===== config.mk =====
export PLATFORM = ihp-sg13g2
export DESIGN_NAME = serial_add_ctrl_flat
export DESIGN_NICKNAME = d
export VERILOG_FILES = /design/src/rtl/serial_add_ctrl_if.sv /design/src/rtl/serial_add_ctrl.sv /design/src/flat_wrapper.sv
export SDC_FILE = /design/constraint.sdc
export NUM_CORES = 1
export LEC_CHECK = 0
export BUFFER_PORTS_ARGS = -buffer_cell sg13g2_buf_2
export CAP_MARGIN = 10
export CORE_AREA = 20 20 83 86
export CTS_CLUSTER_SIZE = 8
export DETAILED_ROUTE_END_ITERATION = 7
export DIE_AREA = 0 0 103 106
export MAX_ROUTING_LAYER = Metal4
export PLACE_DENSITY = 0.79
export SETUP_SLACK_MARGIN = 0.3
export SLEW_MARGIN = 30
export SYNTH_ARGS = -nofsm -noshare
export SYNTH_HDL_FRONTEND = slang
export SYNTH_SLANG_ARGS = --single-unit

===== constraint.sdc =====
create_clock -name clk -period 1 [get_ports clk]
set_clock_uncertainty 0.05 [all_clocks]
set_input_delay 0.2 -clock clk [delete_from_list [all_inputs] [get_ports clk]]
set_output_delay 0.2 -clock clk [all_outputs]
set_load 0.005 [all_outputs]

===== src/rtl/serial_add_ctrl_if.sv =====
// -----------------------------------------------------------------------------
// serial_add_ctrl_if
// Parallel request/response bundle between a requester and serial_add_ctrl.
//   start   : request, sampled by the sequencer only while idle
//   a, b    : operands, captured when start is accepted
//   cin     : carry-in, captured when start is accepted
//   busy    : sequencer is shifting or signalling completion
//   done    : one-cycle completion pulse
//   sum     : parallel result, held until the next completion
//   cout    : final carry-out, held with sum
//   bit_idx : index of the bit currently being added (0 when not shifting)
// master = requester side, slave = sequencer side.
// -----------------------------------------------------------------------------
interface serial_add_ctrl_if #(
   parameter int WIDTH = 4
);
   localparam int CNT_W = $clog2(WIDTH);

   logic             start;
   logic [WIDTH-1:0] a;
   logic [WIDTH-1:0] b;
   logic             cin;
   logic             busy;
   logic             done;
   logic [WIDTH-1:0] sum;
   logic             cout;
   logic [CNT_W-1:0] bit_idx;

   modport master (
      output start, a, b, cin,
      input  busy, done, sum, cout, bit_idx
   );

   modport slave (
      input  start, a, b, cin,
      output busy, done, sum, cout, bit_idx
   );
endinterface


===== src/rtl/serial_add_ctrl.sv =====
// -----------------------------------------------------------------------------
// serial_add_ctrl
// Sequencer for a bit-serial adder. Operands accepted on the parallel bus are
// shifted LSB-first into an external combinational full adder, one bit per
// clock. The running carry is held in carry_q, the serial sum bits are
// reassembled into a parallel result, and completion is flagged with a
// one-cycle done pulse.
// Ports:
//   clk      : system clock, rising edge
//   rst_n    : asynchronous active-low reset
//   bus      : parallel request/response bundle (slave side)
//   fa_a     : serial bit of A to the full adder
//   fa_b     : serial bit of B to the full adder
//   fa_cin   : registered carry to the full adder
//   fa_sum   : full-adder sum bit
//   fa_carry : full-adder carry bit
// -----------------------------------------------------------------------------
module serial_add_ctrl #(
   parameter int WIDTH = 4
) (
   input  logic              clk,
   input  logic              rst_n,
   serial_add_ctrl_if.slave  bus,
   output logic              fa_a,
   output logic              fa_b,
   output logic              fa_cin,
   input  logic              fa_sum,
   input  logic              fa_carry
);
   localparam int CNT_W = $clog2(WIDTH);
   localparam logic [CNT_W-1:0] LAST_BIT = CNT_W'(WIDTH - 1);

   typedef enum logic [1:0] {
      S_IDLE  = 2'd0,
      S_SHIFT = 2'd1,
      S_DONE  = 2'd2
   } state_t;

   state_t           state_q;
   state_t           state_d;

   logic [WIDTH-1:0] a_sh;
   logic [WIDTH-1:0] b_sh;
   logic [WIDTH-1:0] res_sh;
   logic             carry_q;
   logic [CNT_W-1:0] cnt;
   logic [WIDTH-1:0] sum_q;
   logic             cout_q;

   // The bit entering the result on this edge; also the MSB of the final sum.
   logic [WIDTH-1:0] res_next;
   assign res_next = {fa_sum, res_sh[WIDTH-1:1]};

   assign bus.sum  = sum_q;
   assign bus.cout = cout_q;

   // State register
   always_ff @(posedge clk or negedge rst_n) begin
      if (!rst_n) begin
         state_q <= S_IDLE;
      end else begin
         state_q <= state_d;
      end
   end

   // Next-state and Moore outputs; the full adder is only driven in SHIFT
   always_comb begin
      state_d     = state_q;
      bus.busy    = 1'b0;
      bus.done    = 1'b0;
      bus.bit_idx = '0;
      fa_a        = 1'b0;
      fa_b        = 1'b0;
      fa_cin      = 1'b0;
      case (state_q)
         S_IDLE: begin
            if (bus.start) begin
               state_d = S_SHIFT;
            end
         end
         S_SHIFT: begin
            bus.busy    = 1'b1;
            bus.bit_idx = cnt;
            fa_a        = a_sh[0];
            fa_b        = b_sh[0];
            fa_cin      = carry_q;
            if (cnt == LAST_BIT) begin
               state_d = S_DONE;
            end
         end
         S_DONE: begin
            bus.busy = 1'b1;
            bus.done = 1'b1;
            state_d  = S_IDLE;
         end
         default: begin
            state_d = S_IDLE;
         end
      endcase
   end

   // Operand capture, serial shifting and result assembly
   always_ff @(posedge clk or negedge rst_n) begin
      if (!rst_n) begin
         a_sh    <= '0;
         b_sh    <= '0;
         res_sh  <= '0;
         carry_q <= 1'b0;
         cnt     <= '0;
         sum_q   <= '0;
         cout_q  <= 1'b0;
      end else begin
         case (state_q)
            S_IDLE: begin
               if (bus.start) begin
                  a_sh    <= bus.a;
                  b_sh    <= bus.b;
                  carry_q <= bus.cin;
                  cnt     <= '0;
               end
            end
            S_SHIFT: begin
               a_sh    <= a_sh >> 1;
               b_sh    <= b_sh >> 1;
               res_sh  <= res_next;
               carry_q <= fa_carry;
               cnt     <= cnt + CNT_W'(1);
               // Publish on the last bit so sum/cout change only at completion.
               if (cnt == LAST_BIT) begin
                  sum_q  <= res_next;
                  cout_q <= fa_carry;
               end
            end
            default: begin
            end
         endcase
      end
   end
endmodule

===== src/flat_wrapper.sv =====
// flat-port wrapper written by rule: the top's interface ports become plain ports
module serial_add_ctrl_flat 
#(
   parameter int WIDTH = 4
)
  (clk, rst_n, fa_a, fa_b, fa_cin, fa_sum, fa_carry, bus_start, bus_a, bus_b, bus_cin, bus_busy, bus_done, bus_sum, bus_cout, bus_bit_idx);
  serial_add_ctrl_if #(.WIDTH(WIDTH)) bus_i ();
  input  logic clk;
  input  logic rst_n;
  output logic fa_a;
  output logic fa_b;
  output logic fa_cin;
  input  logic fa_sum;
  input  logic fa_carry;
  input wire logic [$bits(bus_i.start)-1:0] bus_start;
  input wire logic [$bits(bus_i.a)-1:0] bus_a;
  input wire logic [$bits(bus_i.b)-1:0] bus_b;
  input wire logic [$bits(bus_i.cin)-1:0] bus_cin;
  output wire logic [$bits(bus_i.busy)-1:0] bus_busy;
  output wire logic [$bits(bus_i.done)-1:0] bus_done;
  output wire logic [$bits(bus_i.sum)-1:0] bus_sum;
  output wire logic [$bits(bus_i.cout)-1:0] bus_cout;
  output wire logic [$bits(bus_i.bit_idx)-1:0] bus_bit_idx;
  assign bus_i.start = bus_start;
  assign bus_i.a = bus_a;
  assign bus_i.b = bus_b;
  assign bus_i.cin = bus_cin;
  assign bus_busy = bus_i.busy;
  assign bus_done = bus_i.done;
  assign bus_sum = bus_i.sum;
  assign bus_cout = bus_i.cout;
  assign bus_bit_idx = bus_i.bit_idx;
  serial_add_ctrl #(.WIDTH(WIDTH)) u_core (.clk(clk), .rst_n(rst_n), .bus(bus_i), .fa_a(fa_a), .fa_b(fa_b), .fa_cin(fa_cin), .fa_sum(fa_sum), .fa_carry(fa_carry));
endmodule

==> flow_metrics.tcl, run 1 <==
set metrics [dict create \
    cp_max_fo 4 \
    slew_violations 0 \
    violations "setup timing" \
    startpoint "u_core.state_q[0]" \
    drv_fanout 0 \
    grt_max_degree 9 \
    routedWlPerCell_microns 23.6 \
    root_buffer "buf_2" \
    yosysSeqAreaShare_pct 58.0 \
    cts_sinks 21 \
    cp_slowest_cell "dfrbpq_2" \
    path_common_cell "buf_2" \
    antenna_cells 0 \
    synthesis.area_sq_mm 0.00177 \
    clock_latency_ps 200 \
    cp-end-kind "output pin" \
    critPathArrivalTime_ps 800 \
    synth-seq-cells 21 \
    numPortBuffers 25 \
    synth_cells 89 \
    critPathRequiredTime_ps 750 \
    cts_tree "built" \
    first_global_vias 838 \
    ir_drop_uv 9290 \
    timing_worst_slew_pin_value_ps 127 \
    drt_first_pass_iters 4 \
    critPathLaunchType "flip-flop" \
    ant_nets 0 \
    max_stage_delay_ps 200 \
    grt_pass1_wl_microns 5440 \
    dr_total_vias 806 \
    min_from "bus_b[3]" \
    slew_headroom_pct 94.9 \
    cap_violations 0 \
    antenna_found_initial 0 \
    syn2layout_area_growth_pct 32.8 \
    hold_buffers 0 \
    tap_cells 0 \
    yosys_warnings 1 \
    finish.utilization_pct 62.5 \
    initial_core_util_pct 47.0 \
    ctsHtreeMaxLevel 2 \
    crit_type "reg -> out" \
    layout-drive-gt1-share_pct 35.2 \
    outcome "finished with violations" \
    dp_cells 119 \
    ios 26 \
    place.gp.congestion 0.668 \
    worstPathCellList "nor2b_2 -> buf_2 -> and2_1 -> buf_2" \
    final_hold_viol_count 0 \
    die_y_microns 106 \
    gr-total-overflow 0 \
    clockBufferDepth 2 \
    drtIter0Drc 28 \
    die_area_sq_mm 0.0109 \
    fin_crit_ps 1050 \
    setup_ws_ps -50.4 \
    viasPerCell 5.56 \
    core_sq_mm 0.00377 \
    period_share_pct 105 \
    syn_avg_cell_area_sq_um 19.9 \
    hold_ws_ps 117 \
    grt.total_usage_pct 6.66 \
    clkSlewWorstSetupHoldPaths_ps 70 \
    crit-reg2reg-launch "u_core.state_q[0]" \
    synth_nets 103 \
    hpwlAfterDp_microns 2490 \
    clock.fmax_mhz 952 \
    p_per_area_mw_per_mm2 1490 \
    reg2reg_setup_slack_ps -20 \
    std_cell_rows 16 \
    drc 0 \
    rsz0062_at_grt "yes" \
    fin_cells 145 \
    leakage_nw 103 \
    synth_cell_types 16 \
    num-nets-final 158 \
    drt-total-wl_microns 3420 \
    numCtsBuffers 5 \
    die_x_microns 103 \
    place_ws_ps 50.1 \
    hp-class "in -> reg" \
    setup_violations 11 \
]
[cells in the mapped netlist]
cell,count,area (sq um)
buf_1,3,21.8
nand2_1,9,65.3
buf_8,2,47.2
nand3_1,3,27.2
a22oi_1,14,152
and2_1,5,45.4
dfrbpq_1,21,1030
mux2_1,9,163
o21ai_1,3,27.2
and3_1,1,12.7
nand3b_1,3,38.1
nor2_1,2,14.5
or2_1,2,18.1
buf_2,1,9.07
nor2b_2,1,12.7
nor2b_1,10,90.7
[critical path: cells and delay by family, from the launching register on]
| family | cells | cell delay [ps] |
|---|---|---|
| and+or+nand+nor | 2 | 220 |
| DFF | 1 | 200 |
| buffers and inverters | 2 | 180 |
[state kept, by name (all words and copies together) (netlist names)]
name / count
u_core.a_sh: 4
u_core.b_sh: 4
u_core.bus.cout: 1
u_core.bus.sum: 4
u_core.carry_q: 1
u_core.cnt: 2
u_core.res_sh: 3
u_core.state_q: 2
[kinds of logic after synthesis]
| logic type | Yosys count | share of synthesized area (%) |
|---|---|---|
| and+or+nand+nor | 36 | 18.3 |
| DFF | 21 | 58.0 |
| AOI/OAI and AO/OA | 17 | 10.1 |
| muxes | 9 | 9.21 |
| buffers and inverters | 6 | 4.40 |
[final timing paths]
check,end,cells after the start
max in group asynchronous,u_core.bus.sum[1],2
max,fa_b,4
min in group asynchronous,u_core.state_q[1],1
max reg2reg,u_core.bus.sum[0],5
min reg2reg,u_core.b_sh[3],2
min,u_core.b_sh[3],3
[per-layer routing]
| layer | share of wire, % | track usage [%] | up-vias | wire [microns] |
|---|---|---|---|---|
| Metal5 | 0 | - | - | 0 |
| Metal4 | 2.3 | 0 | 0 | 80 |
| Metal3 | 45 | 7.64 | 15 | 1540 |
| Metal1 | - | - | 441 | - |
| Metal2 | 53 | 12.0 | 350 | 1800 |
[final cells by class]
type	count	area, sq um
multi-input combinational	62	679
sequential	21	1030
clock inverter	3	16.3
fill	206	1420
timing repair buffer	54	584
clock buffer	5	45.4
[through the flow]
stage          power (mW)  TNS [ps]  area, sq um
2_1_floorplan        2.46         0         1780
3_3_place_gp         2.73         0         2020
3_5_place_dp         2.77         0         2020
4_1_cts              3.38      -251         2290
5_1_grt              3.71     -1090         2360
6_report             3.50      -264         2360
[power breakdown]
part | switching [mW] | internal [mW]
clock | 0.185 | 0.109
sequential | 0.158 | 1.66
combinational | 0.503 | 0.888
[placed cells by master, fill, tap and decap left out]
master    count
nor2_1        1
buf_4         1
nor2_2        1
buf_2        35
buf_8         8
buf_1        15
o21ai_1       3
and2_1        5
nor2b_2       3
nand2_1       9
inv_1         3
a22oi_1      14
and3_2        1
mux2_1        9
nand3_1       3
dfrbpq_2      2
or2_1         2
nand3b_1      3
nor2b_1       8
dfrbpq_1     19
[repair_timing]
action,in CTS,in global routing
setup buffers,13,5
resized for setup,22,5
setup endpoints to repair,33,33
pin swaps,5,2
No activity file was read; power rests on OpenSTA's default activity.
==> run 2, diff against run 1 <==
--- a/config.mk
+++ b/config.mk
@@ -14,6 +14,7 @@
 export MAX_ROUTING_LAYER = Metal4
 export PLACE_DENSITY = 0.79
 export SETUP_SLACK_MARGIN = 0.3
+export SKIP_CTS_REPAIR_TIMING = 1
 export SLEW_MARGIN = 30
 export SYNTH_ARGS = -nofsm -noshare
 export SYNTH_HDL_FRONTEND = slang
==> run 2 against run 1 <==
Net effect:
- the flow still finishes with violations (setup timing)
- sequential share of layout area up 2.0 points
- flip-flop and latch count unchanged
- combinational power down 14%
- setup slack worse by 24 ps
- critical path depth unchanged
- global-route usage down 0.38 points
- fmax down 2.2%
- first-iteration DRC count up 32%
- total power down 5.3%
- sequential power about the same
- critical endpoint unchanged
==> flow_metrics.tcl, run 2 (synthesis results as in run 1) <==
set metrics [dict create \
    outcome "finished with violations" \
    violations "setup timing" \
    clock.fmax_mhz 931 \
    cap_violations 0 \
    drt_first_pass_iters 4 \
    ctsHtreeMaxLevel 2 \
    drc 0 \
    drv_fanout 0 \
    drtIter0Drc 37 \
    cts_sinks 21 \
    layout_common_cells "34 x buf_2, 16 x dfrbpq_1, 14 x a22oi_1" \
    cp_max_fo 4 \
    core_sq_mm 0.00377 \
    antenna_cells 0 \
    root_buffer "buf_2" \
    slew_violations 0 \
    timing_worst_slew_pin_value_ps 167 \
    ff2ff_path_depth 3 \
    die_x_microns 103 \
    first_global_vias 788 \
    finish.utilization_pct 60.1 \
    die_y_microns 106 \
    fin_crit_ps 1070 \
    ir_drop_uv 5530 \
    leakage_nw 107 \
    grt_pass1_wl_microns 5100 \
    grt.total_usage_pct 6.28 \
    routedWlPerCell_microns 24.4 \
    final_common_cell "buf_2" \
    numPortBuffers 25 \
    critPathArrivalTime_ps 820 \
    die_area_sq_mm 0.0109 \
    critPathRequiredTime_ps 750 \
    critPathLaunchType "flip-flop" \
    layout-drive-gt1-share_pct 35.3 \
    hpwlAfterDp_microns 2490 \
    rsz0062_at_grt "yes" \
    dr_wl_metal3_microns 1500 \
    syn2layout_area_growth_pct 27.8 \
    hp-class "in -> reg" \
    clkSlewWorstSetupHoldPaths_ps 60 \
    dr_total_vias 793 \
    wl_metal4_microns 29 \
    viasPerCell 5.71 \
    dr.max_layer_used "Metal4" \
    crit_type "reg -> out" \
    p_per_area_mw_per_mm2 1460 \
    antenna_found_initial 0 \
    numCtsBuffers 5 \
    slew_headroom_pct 93.4 \
    cts_tree "built" \
    grt_max_degree 9 \
    place.gp.congestion 0.668 \
    metal2_length_microns 1870 \
    clockBufferDepth 2 \
    cp-end-kind "output pin" \
    startpoint "u_core.state_q[0]" \
    ios 26 \
    setup_violations 6 \
    setup_ws_ps -74.3 \
    drt-total-wl_microns 3400 \
    std_cell_rows 16 \
    gr-total-overflow 0 \
    reg2reg_setup_slack_ps 20 \
    setup_tns_ps -406 \
    clock_latency_ps 200 \
    period_share_pct 107 \
    ant_nets 0 \
    worstReg2RegEnd "u_core.bus.sum[3]" \
    initial_core_util_pct 47.0 \
    crit-reg2reg-launch "u_core.state_q[0]" \
    num-nets-final 152 \
    final_hold_viol_count 0 \
    endpoint "fa_b" \
    tap_cells 0 \
]
## run 2: area by class of cell
type,instances,area (sq um)
Clock inverter,3,16.3
Clock buffer,5,45.4
Sequential cell,21,1040
Timing Repair Buffer,48,490
Fill cell,213,1510
Multi-Input combinational cell,62,679
## run 2: how the worst min path moves through the flow
stage	from	end	slack [ps]	cells after the start
CTS	bus_b[3]	u_core.b_sh[3]	120	3
detailed placement	u_core.b_sh[3]	u_core.b_sh[3]	250	2
floorplan	u_core.a_sh[3]	u_core.a_sh[3]	220	2
finish	bus_b[3]	u_core.b_sh[3]	120	3
global placement	u_core.b_sh[3]	u_core.b_sh[3]	240	2
global route	fa_carry	u_core.bus.cout	120	2
## run 2: where the power goes
group          switching [mW]  internal, mW
clock network           0.183         0.109
logic                   0.470         0.725
registers               0.160          1.67
total                   0.813          2.50
## run 2: worst max-delay path: stages (launching register included)
cell      delay [ps]
dfrbpq_2         200
nor2b_2          160
buf_8            110
and2_1            90
buf_2             70
## run 2: routing by layer
metal,GRT usage (%),vias up
Metal1,-,428
Metal2,11.5,353
Metal3,7.01,12
Metal4,0,0
Metal5,-,-
## run 2: metrics by stage
stage / setup slack [ps] / power [mW] / hold WS [ps] / instances / area (sq um)
3_5_place_dp: 50.1 / 2.77 / 251 / 119 / 2020
4_1_cts: -144 / 3.06 / 119 / 127 / 2080
2_1_floorplan: 72.0 / 2.46 / 224 / 89 / 1780
3_3_place_gp: 98.5 / 2.73 / 236 / 119 / 2020
6_report: -74.3 / 3.32 / 124 / 139 / 2270
5_1_grt: -148 / 3.51 / 119 / 139 / 2270
==> run 3, diff against run 2 <==
--- a/config.mk
+++ b/config.mk
@@ -12,7 +12,7 @@
 export DETAILED_ROUTE_END_ITERATION = 7
 export DIE_AREA = 0 0 103 106
 export MAX_ROUTING_LAYER = Metal4
-export PLACE_DENSITY = 0.79
+export PLACE_DENSITY = 0.82
 export SETUP_SLACK_MARGIN = 0.3
 export SKIP_CTS_REPAIR_TIMING = 1
 export SLEW_MARGIN = 30
==> run 3 against run 2 <==
Net effect:
- the run still ends with setup timing unresolved
- cell area down 1.4%
- clock power increased by 1%
- wire length up 0.32%
- sequential share of layout area increased by 0.67 points
- non-clock buffer count decreased by 2
- hold slack worse by 11 ps
- register-to-register slack better by 80 ps
- sequential power is essentially flat
- core utilization shrank 0.87 points
- first-iteration DRC count grew 51%
- global-route usage grew 0.15 points
- critical path depth unchanged
- highest routed layer unchanged
==> flow_metrics.tcl, run 3 (synthesis results as in run 1) <==
set metrics [dict create \
    outcome "finished with violations" \
    violations "setup timing" \
    drv_fanout 0 \
    ctsHtreeMaxLevel 2 \
    ant_nets 0 \
    clockBufferDepth 2 \
    place.gp.congestion 0.626 \
    period_share_pct 109 \
    final_common_cell "buf_2" \
    clock.fmax_mhz 915 \
    clkSlewWorstSetupHoldPaths_ps 80 \
    p_total_mw 3.23 \
    cts_sinks 21 \
    syn2layout_area_growth_pct 26.0 \
    critPathArrivalTime_ps 840 \
    leakage_nw 110 \
    ir_drop_uv 8130 \
    root_buffer "buf_2" \
    initial_core_util_pct 47.0 \
    crit_family "simple AND/OR/NAND/NOR gates" \
    viasPerCell 5.97 \
    hpwlAfterDp_microns 2530 \
    first_global_vias 852 \
    min_from "bus_b[3]" \
    hold_end "u_core.b_sh[3]" \
    final_hold_viol_count 0 \
    worstReg2RegEnd "u_core.bus.sum[1]" \
    max_stage_delay_ps 210 \
    core_sq_mm 0.00377 \
    numCtsBuffers 5 \
    antenna_cells 0 \
    die_area_sq_mm 0.0109 \
    grt_pass1_wl_microns 5370 \
    cp-end-kind "output pin" \
    timing_worst_slew_pin_value_ps 123 \
    grt.total_usage_pct 6.43 \
    cp_slowest_cell "dfrbpq_2" \
    grt_max_degree 9 \
    setup_violations 6 \
    reg2reg_setup_slack_ps 100 \
    drc 0 \
    layout_common_cells "36 x buf_2, 16 x dfrbpq_1, 14 x a22oi_1" \
    ios 26 \
    cap_violations 0 \
    slew_violations 0 \
    critPathRequiredTime_ps 750 \
    die_y_microns 106 \
    p_per_area_mw_per_mm2 1440 \
    fin_crit_ps 1090 \
    numPortBuffers 25 \
    min_delay_path_depth 3 \
    gr-total-overflow 0 \
    std_cell_rows 16 \
    cp_max_fo 5 \
    hp-class "in -> reg" \
    num-nets-final 150 \
    ff2ff_path_depth 3 \
    layout-drive-gt1-share_pct 37.2 \
    routedWlPerCell_microns 24.9 \
    setup_tns_ps -506 \
    die_x_microns 103 \
    critPathLaunchType "flip-flop" \
    critPathBufInv 2 \
    worstPathCellList "nor2b_2 -> buf_2 -> and2_1 -> buf_2" \
    path_common_cell "buf_2" \
    rsz0062_at_grt "yes" \
    setup_ws_ps -92.4 \
    drt-total-wl_microns 3410 \
    dr_total_vias 818 \
    drtIter0Drc 56 \
    slew_headroom_pct 95.1 \
    drt_first_pass_iters 4 \
    cts_tree "built" \
    tap_cells 0 \
    clock_latency_ps 200 \
    crit_type "reg -> out" \
    antenna_found_initial 0 \
    crit-reg2reg-launch "u_core.state_q[0]" \
]
## run 3: cell count changes in the layout (fill, tap and decap cells not counted), sizes merged
cell / previous run / this run
buf: 53 / 51
## run 3: cell type report
class	count	area (sq um)
fill	206	1540
sequential	21	1040
timing repair buffer	46	461
clock inverter	3	16.3
multi-input combinational	62	675
clock buffer	5	45.4
## run 3: worst reg2reg max path, stage delays in order (launching register included)
cell      delay, ps
dfrbpq_2        210
nor2b_2         130
and3_2          210
mux2_1          180
## run 3: how the worst max path moves through the flow
stage	startpoint	end	cells after the start
global route	u_core.state_q[0]	bus_bit_idx[0]	4
detailed placement	u_core.state_q[0]	u_core.bus.sum[1]	3
global placement	u_core.state_q[0]	bus_bit_idx[0]	4
finish	u_core.state_q[0]	bus_bit_idx[0]	4
floorplan	u_core.state_q[0]	u_core.bus.sum[1]	5
CTS	u_core.state_q[0]	bus_bit_idx[0]	4
## run 3: power by group
group / internal, mW / switching, mW
clock network: 0.109 / 0.187
logic: 0.646 / 0.465
registers: 1.67 / 0.152
total: 2.42 / 0.804
## run 3: metal layers
| layer | up-vias | part of all wire, % | track usage [%] | wire, microns |
|---|---|---|---|---|
| Metal1 | 423 | - | - | - |
| Metal2 | 372 | 54 | 12.3 | 1860 |
| Metal3 | 23 | 42 | 6.81 | 1440 |
| Metal4 | 0 | 3.3 | 0 | 113 |
| Metal5 | - | 0 | - | 0 |
## run 3: through the flow
| stage | std cells | hold WS (ps) | worst slack (ps) | utilization (%) | cell area (sq um) |
|---|---|---|---|---|---|
| 2_1_floorplan | 89 | 224 | 72.0 | - | 1780 |
| 3_3_place_gp | 120 | 239 | 91.2 | 53.6 | 2020 |
| 3_5_place_dp | 120 | 246 | 43.9 | 53.6 | 2020 |
| 4_1_cts | 128 | 114 | -198 | 55.2 | 2080 |
| 5_1_grt | 137 | 95.3 | -169 | 59.2 | 2240 |
| 6_report | 137 | 113 | -92.4 | 59.2 | 2240 |
